===== config.mk =====
export PLATFORM = asap7
export DESIGN_NAME = router_fsm
export DESIGN_NICKNAME = d
export VERILOG_FILES = /design/src/rtl/router_fsm.sv
export SDC_FILE = /design/constraint.sdc
export NUM_CORES = 1
export LEC_CHECK = 0
export ABC_AREA = 1
export BUFFER_PORTS_ARGS = -buffer_cell BUFx2_ASAP7_75t_R
export CAP_MARGIN = 20
export CORE_UTILIZATION = 49
export CORNER = WC
export DETAILED_ROUTE_END_ITERATION = 10
export PLACE_DENSITY_LB_ADDON = 0.1
export SYNTH_ARGS = -nofsm -noshare
export SYNTH_HDL_FRONTEND = slang
export SYNTH_SLANG_ARGS = --single-unit

===== constraint.sdc =====
# times in ps, capacitances in fF
create_clock -name clock -period 380 [get_ports clock]
set_clock_uncertainty 20 [all_clocks]
set_input_delay 38 -clock clock [delete_from_list [all_inputs] [get_ports clock]]
set_output_delay 38 -clock clock [all_outputs]
set_load 1 [all_outputs]

===== src/rtl/router_fsm.sv =====
// Router control FSM: decodes the header address, sequences header/payload/parity
// loads into the selected output FIFO and stalls the source while it is full.
module router_fsm (
  input  logic       clock,
  input  logic       resetn,
  input  logic       pkt_valid,
  input  logic [1:0] data_in,
  input  logic       fifo_full,
  input  logic       fifo_empty_0,
  input  logic       fifo_empty_1,
  input  logic       fifo_empty_2,
  input  logic       soft_reset_0,
  input  logic       soft_reset_1,
  input  logic       soft_reset_2,
  input  logic       parity_done,
  input  logic       low_pkt_valid,
  output logic       write_enb_reg,
  output logic       detect_add,
  output logic       lfd_state,
  output logic       ld_state,
  output logic       laf_state,
  output logic       full_state,
  output logic       rst_int_reg,
  output logic       busy
);

  localparam logic [2:0] StDecodeAddress    = 3'd0;
  localparam logic [2:0] StLoadFirstData    = 3'd1;
  localparam logic [2:0] StWaitTillEmpty    = 3'd2;
  localparam logic [2:0] StLoadData         = 3'd3;
  localparam logic [2:0] StFifoFull         = 3'd4;
  localparam logic [2:0] StLoadAfterFull    = 3'd5;
  localparam logic [2:0] StLoadParity       = 3'd6;
  localparam logic [2:0] StCheckParityError = 3'd7;

  logic [2:0] state_q, state_d;
  logic [1:0] addr_q, addr_d;
  logic       empty_hdr;  // empty flag of the port named by the incoming header
  logic       empty_sel;  // empty flag of the latched port
  logic       soft_sel;   // timeout reset of the latched port

  // Select per-port flags by the incoming header and by the latched address.
  always_comb begin
    empty_hdr = 1'b0;
    empty_sel = 1'b0;
    soft_sel  = 1'b0;
    unique case (data_in)
      2'd0:    empty_hdr = fifo_empty_0;
      2'd1:    empty_hdr = fifo_empty_1;
      2'd2:    empty_hdr = fifo_empty_2;
      default: empty_hdr = 1'b0;
    endcase
    unique case (addr_q)
      2'd0:    begin empty_sel = fifo_empty_0; soft_sel = soft_reset_0; end
      2'd1:    begin empty_sel = fifo_empty_1; soft_sel = soft_reset_1; end
      2'd2:    begin empty_sel = fifo_empty_2; soft_sel = soft_reset_2; end
      default: begin empty_sel = 1'b0;         soft_sel = 1'b0;         end
    endcase
  end

  // Next-state and address-latch logic; a selected-port soft reset overrides all.
  always_comb begin
    state_d = state_q;
    addr_d  = addr_q;
    unique case (state_q)
      StDecodeAddress: begin
        // Address 3 is invalid: the header is dropped and addr is kept.
        if (pkt_valid && (data_in != 2'b11)) begin
          addr_d  = data_in;
          state_d = empty_hdr ? StLoadFirstData : StWaitTillEmpty;
        end
      end
      StWaitTillEmpty: if (empty_sel) state_d = StLoadFirstData;
      StLoadFirstData: state_d = StLoadData;
      StLoadData: begin
        if (fifo_full)       state_d = StFifoFull;
        else if (!pkt_valid) state_d = StLoadParity;
      end
      StFifoFull: if (!fifo_full) state_d = StLoadAfterFull;
      StLoadAfterFull: begin
        if (parity_done)        state_d = StDecodeAddress;
        else if (low_pkt_valid) state_d = StLoadParity;
        else                    state_d = StLoadData;
      end
      StLoadParity:       state_d = StCheckParityError;
      StCheckParityError: state_d = fifo_full ? StFifoFull : StDecodeAddress;
      default:            state_d = StDecodeAddress;
    endcase
    if (soft_sel) state_d = StDecodeAddress;
  end

  // State and address registers with asynchronous active-low reset.
  always_ff @(posedge clock or negedge resetn) begin
    if (!resetn) begin
      state_q <= StDecodeAddress;
      addr_q  <= 2'b00;
    end else begin
      state_q <= state_d;
      addr_q  <= addr_d;
    end
  end

  // Moore outputs decoded straight from the state register.
  always_comb begin
    detect_add    = (state_q == StDecodeAddress);
    lfd_state     = (state_q == StLoadFirstData);
    ld_state      = (state_q == StLoadData);
    laf_state     = (state_q == StLoadAfterFull);
    full_state    = (state_q == StFifoFull);
    rst_int_reg   = (state_q == StCheckParityError);
    write_enb_reg = (state_q == StLoadData) || (state_q == StLoadParity) ||
                    (state_q == StLoadAfterFull);
    busy          = !((state_q == StDecodeAddress) || (state_q == StLoadData));
  end

endmodule


==> results.ini, run 1 <==
[pwr]
combPwrFrac_pct = 83.5
p_leak_nw = 207
p_switching_mw = 0.110
swShare_pct = 48.0
powerDensity_nw_per_um2 = 12600
ir_drop_uv = 7080
power_frac_clock_pct = 5.8
total_power_mw = 0.228
p_int_mw = 0.119
pwr-share-seq_pct = 10.7

[detailed_routing]
drt_wl_total_um = 237
first_pass_iters = 2
antenna_left = 0
drc_errors = 0
vias = 1005
drt_iter0_markers = 15
viasPerCell = 5.08
wl_per_cell_um = 1.20

[timing]
finalCritPeriodShare_pct = 104
worst_pin_slew_ps = 79.5
worst_slack_ps = -14.0
rsz0062_at_grt = yes
finalCriticalPeriod_ps = 394
fmax_ghz = 2.54
hold_viol_final = 0
fin_hold_ws_ps = 5.05
slew_viol_final = 0
relSlewSlack_pct = 75.2
setup_viol = 6

[synthesis]
syn_avg_cell_area_um2 = 0.117
ys_types = 25
synth_cells = 106
ys_seq_elements = 5
syn-cell-area_um2 = 12.3
yosys_warnings = 1
ys_seq_area_share_pct = 15.3

[critical_path]
arrival_ps = 395
cp-end-kind = register
start_kind = register
crit_fanout = 4
worst_ep_required_time_ps = 381
crit_type = reg -> reg

[global_route]
grtUsageTotal_pct = 6.10
overflow = 0
grt_pass1_vias = 980
grt_max_degree = 10
grt_pass1_wl_um = 399

[clock_tree]
clock-sinks = 5
clock_latency_ps = 52
cts_buffer_depth = 2
path_clk_slew_ps = 20
cts_root_buffer = BUFx2
cts_tree = done
htreeDepth = 1
cts_buffers = 3

[die]
die_w_um = 7.02
io_pins = 22
die_area_um2 = 49.3
rows = 18
core-area_um2 = 24.1
fp.dieH_um = 7.02
start_util_pct = 51.1

[layout]
antenna_cells = 0
final_cell_mix = BUFx2 (37), NAND2x1 (20), NOR2x1 (14)
post-route-util_pct = 74.8
syn_to_final_growth_pct = 46.2
final_common_cell = BUFx2
nets = 177
final_layout_size_suffix_gt1_share_pct = 47.5
layout.cells.non_filler = 198

[run_status]
failed_checks = setup timing
outcome = complete, but fails checks

[flow_run]
drv_cap = 0

[place]
place_ws_ps = -6.46
dp_hpwl_um = 199
portBuffers = 21
post-place-cells = 175
gp_congestion = 0.492

[min_path]
min_path_type = in -> async

==> timing repair <==
item | in CTS | in global routing
endpoints found under the hold margin | 5 | 0
setup buffers | 15 | 3
pin swaps | 9 | 5
gates resized for setup | 5 | 9
hold buffers | 2 | 0
cloned | 0 | 0
setup endpoints to repair | 7 | 9
==> area by class of cell <==
cell class | count | area [um^2]
clock buffers | 4 | 0.292
flip-flops and latches | 5 | 1.90
tie cells | 5 | 0.219
well taps | 36 | 1.05
fillers | 149 | 6.09
multi-input cells | 80 | 9.03
inverters | 17 | 0.889
repair buffers | 51 | 4.68
==> metal layers <==
layer  global-route usage [%]  share of wire, %  routed length (um)
M2                       11.9                38                  89
M5                       1.64               3.4                   8
M3                       13.6                53                 125
M7                          0                 0                   0
M4                       2.44               5.5                  13
M6                          0                 0                   0
==> flip-flops by register name, summed over array words and instances (netlist names) <==
register,cells
addr_q,2
state_q,3
==> worst max-delay path, cell delays in order (launching register included) <==
cell,delay (ps)
DFFASRHQNx1,86
BUFx6f,33
BUFx12f,24
NAND2x2,16
NOR2x2,20
BUFx6f,27
NAND2x2,11
NAND2x1,18
NOR2x1,21
AOI21x1,35
NAND2x1,29
NAND2x2,21
==> kinds of logic (layout without fill, tap and decap cells) <==
family / count (synthesis) / count (layout) / share of synthesized area [%]
AO/OA/AOI/OAI: 17 / 17 / 16.1
buffers and inverters: 20 / 72 / 12.2
flip-flops: 5 / 5 / 15.3
other: 1 / 5 / 0.354
AND/OR/NAND/NOR: 63 / 63 / 56.1
==> synth_stat cells <==
| cell type | n | area (um^2) |
|---|---|---|
| NAND2x1 | 21 | 1.84 |
| NOR2x1 | 15 | 1.31 |
| INVx1 | 14 | 0.612 |
| AOI21x1 | 10 | 1.17 |
| NAND2x2 | 6 | 0.875 |
| AND2x2 | 5 | 0.437 |
| DFFASRHQNx1 | 5 | 1.90 |
| NAND3x1 | 5 | 0.802 |
| OAI21x1 | 4 | 0.467 |
| NOR3x1 | 3 | 0.481 |
| AO21x1 | 2 | 0.175 |
| BUFx12f | 2 | 0.525 |
| OR2x2 | 2 | 0.175 |
| AND3x1 | 1 | 0.0875 |
| AND4x1 | 1 | 0.102 |
| AOI211x1 | 1 | 0.175 |
| BUFx6f | 1 | 0.146 |
| INVx2 | 1 | 0.0583 |
| INVx3 | 1 | 0.0729 |
| INVx4 | 1 | 0.0875 |
| NAND3x2 | 1 | 0.292 |
| NOR2x2 | 1 | 0.146 |
| NOR3x2 | 1 | 0.292 |
| OR3x1 | 1 | 0.0875 |
| TIEHIx1 | 1 | 0.0437 |
==> worst paths after layout <==
check | start | end | slack [ps] | cells after the start
worst max register to register | state_q[2] | state_q[1] | -14 | 11
worst max-delay path | state_q[2] | state_q[1] | -14 | 11
worst min register to register | addr_q[1] | addr_q[1] | 113 | 2
worst min-delay path | resetn | state_q[2] | 5 | 3
max in group asynchronous | resetn | state_q[1] | 319 | 3
min in group clock | low_pkt_valid | state_q[2] | 34 | 5
==> metrics by stage <==
| step | cell area, um^2 | TNS [ps] |
|---|---|---|
| after floorplan | 12.5 | -2.69 |
| after global placement | 15.5 | 0 |
| after detailed placement | 15.5 | -16.7 |
| after CTS | 17.4 | -74.8 |
| after global routing | 18.1 | -128 |
| final | 18.1 | -55.1 |
==> power groups by stage <==
stage          Combinational (mW)  Clock, mW  Sequential [mW]
2_1_floorplan               0.127          0           0.0255
3_3_place_gp                0.152          0           0.0245
3_5_place_dp                0.154          0           0.0246
4_1_cts                     0.179     0.0135           0.0244
5_1_grt                     0.199     0.0143           0.0246
6_report                    0.191     0.0133           0.0244
(Power assumes the default switching activity.)
==> run 2: changes to the inputs <==
- ABC_AREA: 1 -> 0
- CORE_UTILIZATION: 49 -> 45
==> run 2 against run 1 <==
Highest routed layer unchanged. Worst hold slack lost 0.33 ps. Clock power about the same. The run still ends with setup timing unresolved. Critical endpoint is now state_q[0]. Cell area fell by 30%.
==> results.ini, run 2 <==
[run_status]
outcome = complete, but fails checks
failed_checks = setup timing

[synthesis]
yosys-top-cells-count = INVx1 (9), AND3x1 (8), NAND2x1 (6), OA21x2 (6)
syn-cell-area_um2 = 8.73  ; -29%
ys_seq_area_share_pct = 21.7  ; +6.4 points
synth_cells = 75  ; -29%
yosysMostFrequentCell = INVx1
yosys_warnings = 1  ; unchanged
yosysTopAreaCellShare_pct = 21.7  ; +6.4 points
yosys_most_used_dff = DFFASRHQNx1
ys_seq_elements = 5  ; unchanged
synth.largest_area_cell = DFFASRHQNx1
async_flop_share_pct = 100  ; unchanged
ys_types = 25  ; unchanged
ys_top_cells_by_area = DFFASRHQNx1 (22%), AND3x1 (8.0%), OA21x2 (7.0%), OA211x2 (6.7%), NAND2x1 (6.0%)
syn_avg_cell_area_um2 = 0.116  ; about the same

[global_route]
grt_max_degree = 10  ; unchanged
grt_pass1_vias = 832  ; -15%
grt_pass1_wl_um = 323  ; -19%
overflow = 0  ; unchanged
grtUsageTotal_pct = 5.98  ; -0.12 points

[die]
io_pins = 22  ; unchanged
fp.dieH_um = 6.41  ; -8.8%
die_area_um2 = 41.0  ; -17%
core-area_um2 = 18.9  ; -22%
start_util_pct = 46.2  ; -4.9 points
rows = 16  ; -2
die_w_um = 6.41  ; -8.8%

[clock_tree]
cts_tree = done
clock_latency_ps = 51  ; about the same
cts_root_buffer = BUFx2
path_clk_slew_ps = 18  ; about the same
clock-sinks = 5  ; unchanged
cts_buffer_depth = 2  ; unchanged
cts_buffers = 3  ; unchanged
htreeDepth = 1  ; unchanged

[min_path]
min_path_type = in -> async

[critical_path]
path_cells = NAND3x1, AO21x1, OA31x2, AND4x1, OA21x2
crit_fanout = 4  ; unchanged
slowest_delay_ps = 113  ; +26 ps
crit_type = reg -> reg
cp-end-kind = register
cpMaxStageDelayCell = DFFASRHQNx1
start_kind = register
arrival_ps = 382  ; -13 ps
worst_ep_required_time_ps = 381  ; about the same
path_buf_inv = 0  ; -3
critPathTopFamily = flip-flops

[layout]
reg_top3 = state_q: 3 flops, addr_q: 2 flops
largest-register = state_q
fill_cells = 123  ; -17%
final_layout_size_suffix_gt1_share_pct = 56.6  ; +9.1 points
final_cell_area_um2 = 12.6  ; -30%
final_cell_mix = BUFx2 (28), INVx1 (8), BUFx3 (8)
syn_to_final_growth_pct = 44.7
antenna_cells = 0  ; unchanged
nets = 128  ; -28%
final_common_cell = BUFx2
post-route-util_pct = 66.9  ; -7.9 points
largest_register_ffs = 3  ; unchanged
layout.cells.non_filler = 145  ; -27%

[pwr]
p_leak_nw = 151  ; -27%
ir_drop_uv = 3130  ; -56%
powerDensity_nw_per_um2 = 9750  ; -23%

[detailed_routing]
antenna_left = 0  ; unchanged
wl_m4_um = 18  ; +38%
wl_per_cell_um = 1.30  ; +8.9%
first_pass_iters = 2  ; unchanged
drc_errors = 0  ; unchanged
m3WireLength_um = 91  ; -27%
viasPerCell = 5.57  ; +9.6%
drt_wl_total_um = 189  ; -20%
drt_iter0_markers = 10  ; -5
m2Wirelength_um = 69  ; -22%
vias = 807  ; -20%

[timing]
relSlewSlack_pct = 73.9  ; -1.3 points
rsz0062_at_grt = yes
worst_pin_slew_ps = 83.5  ; +4.02 ps
finalCriticalPeriod_ps = 381  ; -12.7 ps
fin_hold_ws_ps = 4.72  ; -0.330 ps
slew_viol_final = 0  ; unchanged
fmax_ghz = 2.62  ; +3.3%
finalCritPeriodShare_pct = 100  ; -3.3 points
worst_slack_ps = -1.24  ; +12.7 ps
hold_viol_final = 0  ; unchanged
setup_viol = 1  ; -5

[place]
portBuffers = 21  ; unchanged
placed_area_um2 = 11.3  ; -27%
dp_hpwl_um = 152  ; -24%
post-place-cells = 133  ; -24%
gp_congestion = 0.475  ; -3.5%

[flow_run]
drv_cap = 0  ; unchanged

## run 2: tightest hold or removal path, cell delays in order
cell   delay, ps
BUFx2         19
BUFx2         23
BUFx2         33
## run 2: layout make-up
cell class	count	area, um^2	share of cell area, %
tap	32	0.933	7.38
clock buffer	4	0.292	2.31
sequential	5	1.90	15.0
inverter	11	0.525	4.15
tie	5	0.219	1.73
timing repair buffer	35	2.89	22.8
multi-input combinational	53	5.89	46.6
## run 2: repair_timing
| item | 4_1_cts | 5_1_grt |
|---|---|---|
| hold buffers | 2 | 0 |
| setup buffers | 4 | 1 |
| pin swaps | 0 | 5 |
| gates cloned | 0 | 1 |
| endpoints found under the setup margin | 4 | 8 |
| endpoints found under the hold margin | 5 | 0 |
| gates resized for setup | 2 | 14 |
## run 2: path summary, 6_finish.rpt
kind	startpoint	endpoint	slack, ps	cells after the start
setup / recovery	state_q[2]	state_q[0]	-1	5
hold / removal	resetn	addr_q[0]	5	3
setup reg to reg	state_q[2]	state_q[0]	-1	5
max in group asynchronous	resetn	state_q[0]	320	3
hold reg to reg	addr_q[0]	addr_q[0]	105	2
min in group clock	data_in[0]	addr_q[0]	11	2
## run 2: cell families (layout without fill, tap and decap cells)
| family | count (synthesis) | after routing | share of synthesized area (%) |
|---|---|---|---|
| simple gates | 28 | 28 | 29.4 |
| compound gates | 24 | 24 | 33.6 |
| buf+inv | 16 | 50 | 13.0 |
| flops | 5 | 5 | 21.7 |
| other cells | 1 | 5 | 0.501 |
| xor+xnor | 1 | 1 | 1.84 |
## run 2: where the power goes
| group | switching [mW] | internal, mW |
|---|---|---|
| Sequential | 0.00630 | 0.0177 |
| Clock | 0.00481 | 0.00819 |
| Combinational | 0.0378 | 0.0484 |
| Total | 0.0489 | 0.0743 |
## run 2: metal layers
metal / vias to the layer above / share of wire (%) / GRT usage (%)
M1: 328 / - / -
M2: 411 / 37 / 13.0
M3: 52 / 48 / 11.7
M4: 16 / 9.5 / 1.43
M5: 0 / 5.3 / 3.03
M6: 0 / 0 / 0
M7: - / 0 / 0
## run 2: per-stage QoR
step	setup TNS (ps)	setup slack (ps)	power, mW
5_1_grt	-35.6	-8.98	0.129
6_report	-1.24	-1.24	0.123
2_1_floorplan	0	0.860	0.0855
3_3_place_gp	0	7.78	0.0954
3_5_place_dp	0	2.07	0.0960
4_1_cts	0	0.951	0.115
==> run 3: changes to the inputs <==
- CORE_UTILIZATION: 45 -> 50
- clock period: 380 -> 400 ps (I/O delays scaled with it)
==> run 3 against run 2 <==
The flow now finishes without violations. Power fell by 15%. Count of clock-buffer cells in the layout unchanged. Flip-flop and latch count unchanged. Sequential share of layout area up 1.2 points. Critical path depth fell by 1. Combinational power is 21% lower. Critical endpoint is now write_enb_reg. Largest power group unchanged. Wire length decreased by 9.0%. Critical path type is now reg -> out. Sequential power hardly changed. First-iteration DRC count is 40% lower. Global-route usage is 0.058 points higher.
==> results.ini, run 3 (same netlist as run 2, synthesis figures left out) <==
[die]
die_w_um = 6.18  ; -3.5%
rows = 15  ; -1
core-area_um2 = 16.6  ; -12%
die_area_um2 = 38.2  ; -6.9%
io_pins = 22  ; unchanged
fp.dieH_um = 6.18  ; -3.5%
start_util_pct = 52.5  ; +6.3 points

[pwr]
total_power_mw = 0.104  ; -15%
p_leak_nw = 128  ; -15%
p_switching_mw = 0.0425  ; -13%
combPwrFrac_pct = 65.4  ; -4.6 points
ir_drop_uv = 2890  ; -7.7%
power_frac_clock_pct = 11.8  ; +1.3 points
pwr-share-seq_pct = 22.8  ; +3.3 points
p_int_mw = 0.0616  ; -17%
swShare_pct = 40.8  ; +1.1 points
powerDensity_nw_per_um2 = 8890  ; -8.8%

[layout]
final_common_cell = BUFx2
nets = 124  ; -3.1%
antenna_cells = 0  ; unchanged
largest_register_ffs = 3  ; unchanged
final_layout_size_suffix_gt1_share_pct = 52.3  ; -4.3 points
largest-register = state_q
reg_top3 = state_q: 3 flops, addr_q: 2 flops
final_cell_mix = BUFx2 (34), INVx1 (9), AND3x1 (8)
syn_to_final_growth_pct = 34.2

[detailed_routing]
top_layer = M5
vias = 767  ; -5.0%
m2Wirelength_um = 66  ; -4.3%
antenna_left = 0  ; unchanged
viasPerCell = 5.52  ; -0.85%
m3WireLength_um = 77  ; -15%
first_pass_iters = 2  ; unchanged
wl_per_cell_um = 1.24  ; -5.1%
drt_iter0_markers = 6  ; -4
drc_errors = 0  ; unchanged
wl_m4_um = 14  ; -22%
drt_wl_total_um = 172  ; -9.0%

[timing]
slew_viol_final = 0  ; unchanged
worst_pin_slew_ps = 84.0  ; +0.509 ps
hold_viol_final = 0  ; unchanged
tns_ps = 0  ; +1.24 ps
relSlewSlack_pct = 73.7  ; -0.16 points
fmax_ghz = 2.60
finalCritPeriodShare_pct = 96.2
setup_viol = 0  ; -1
rsz0062_at_grt = no
finalCriticalPeriod_ps = 385

[critical_path]
arrival_ps = 325  ; -57 ps
slowest_delay_ps = 116  ; +4 ps
path_cells = BUFx3, OR3x1, OAI21x1, BUFx2
timing.rr.start = state_q[1]
reg2reg_to = state_q[2]
rr_worst_depth = 5  ; unchanged
crit_type = reg -> out
worst_ep_required_time_ps = 340  ; -41 ps
worstSetupEndpoint = write_enb_reg
startpoint = state_q[2]
start_kind = register
cp-end-kind = primary output
cpMaxStageDelayCell = DFFASRHQNx1
r2r_setup_slack_ps = 17  ; +18 ps
crit_fanout = 7  ; +3

[clock_tree]
clock-sinks = 5  ; unchanged
clock_latency_ps = 52  ; about the same
cts_buffers = 3  ; unchanged
htreeDepth = 1  ; unchanged
path_clk_slew_ps = 20  ; about the same
cts_root_buffer = BUFx2
cts_tree = done
cts_buffer_depth = 2  ; unchanged

[global_route]
grt_pass1_vias = 750  ; -9.9%
grt_max_degree = 8  ; -2
grt_pass1_wl_um = 285  ; -12%
grtUsageTotal_pct = 6.04  ; +0.058 points
overflow = 0  ; unchanged

[min_path]
min_path_type = in -> async

[flow_run]
drv_cap = 0  ; unchanged

[run_status]
outcome = completed

[place]
gp_congestion = 0.487  ; +2.7%
dp_hpwl_um = 151  ; -0.39%
portBuffers = 21  ; unchanged

run 3: changes by cell type in the layout (fill, tap and decap cells not counted), sizes merged:
cell,previous run,this run
BUF,39,35
run 3: metrics by stage:
step | util (%) | instances | hold WS [ps] | setup WS [ps] | area, um^2
finish | 70.5 | 139 | 5.89 | 15.2 | 11.7
global route | 70.5 | 139 | 5.51 | 5.31 | 11.7
CTS | 70.0 | 138 | 6.02 | 4.82 | 11.6
detailed placement | 67.4 | 132 | 17.0 | 18.1 | 11.2
global placement | 67.4 | 132 | 17.0 | 23.6 | 11.2
floorplan | - | 79 | -8.25 | 18.4 | 8.91
run 3: final cells by class:
class | instances | area [um^2]
clock buffer | 4 | 0.292
fill | 110 | 4.90
inverter | 11 | 0.510
multi-input combinational | 53 | 5.66
sequential | 5 | 1.90
tap | 30 | 0.875
tie | 5 | 0.219
timing repair buffer | 31 | 2.27
run 3: worst min-delay path by stage:
stage	to	startpoint	cells past startpoint	slack [ps]
detailed placement	addr_q[1]	resetn	1	17
global placement	addr_q[1]	resetn	1	17
global route	addr_q[1]	resetn	3	6
finish	addr_q[1]	resetn	3	6
floorplan	addr_q[0]	resetn	0	-8
CTS	addr_q[1]	resetn	3	6
run 3: worst max-delay path: cells and delay by family, from the launching register on:
kind                   cells  cell delay (ps)
buffers and inverters      2               82
flip-flops                 1              116
AND/OR/NAND/NOR            1               59
AO/OA/AOI/OAI              1               16
run 3: power groups by stage:
stage	Combinational (mW)	Clock [mW]	Sequential [mW]
after floorplan	0.0591	0	0.0217
after global placement	0.0669	0	0.0239
after detailed placement	0.0673	0	0.0239
after CTS	0.0676	0.0123	0.0239
after global routing	0.0714	0.0129	0.0242
final	0.0681	0.0123	0.0238
run 3: timing repair:
action | in CTS | in global routing
endpoints found under the setup margin | 0 | 1
setup buffers | 0 | 1
endpoints found under the hold margin | 5 | 0
gates resized for setup | 0 | 1
hold buffers | 2 | 0
run 3: routing by layer:
layer / track usage, % / vias up
M1: - / 320
M2: 12.4 / 392
M3: 11.5 / 38
M4: 2.69 / 17
M5: 3.12 / 0
M6: 0 / 0
M7: 0 / -
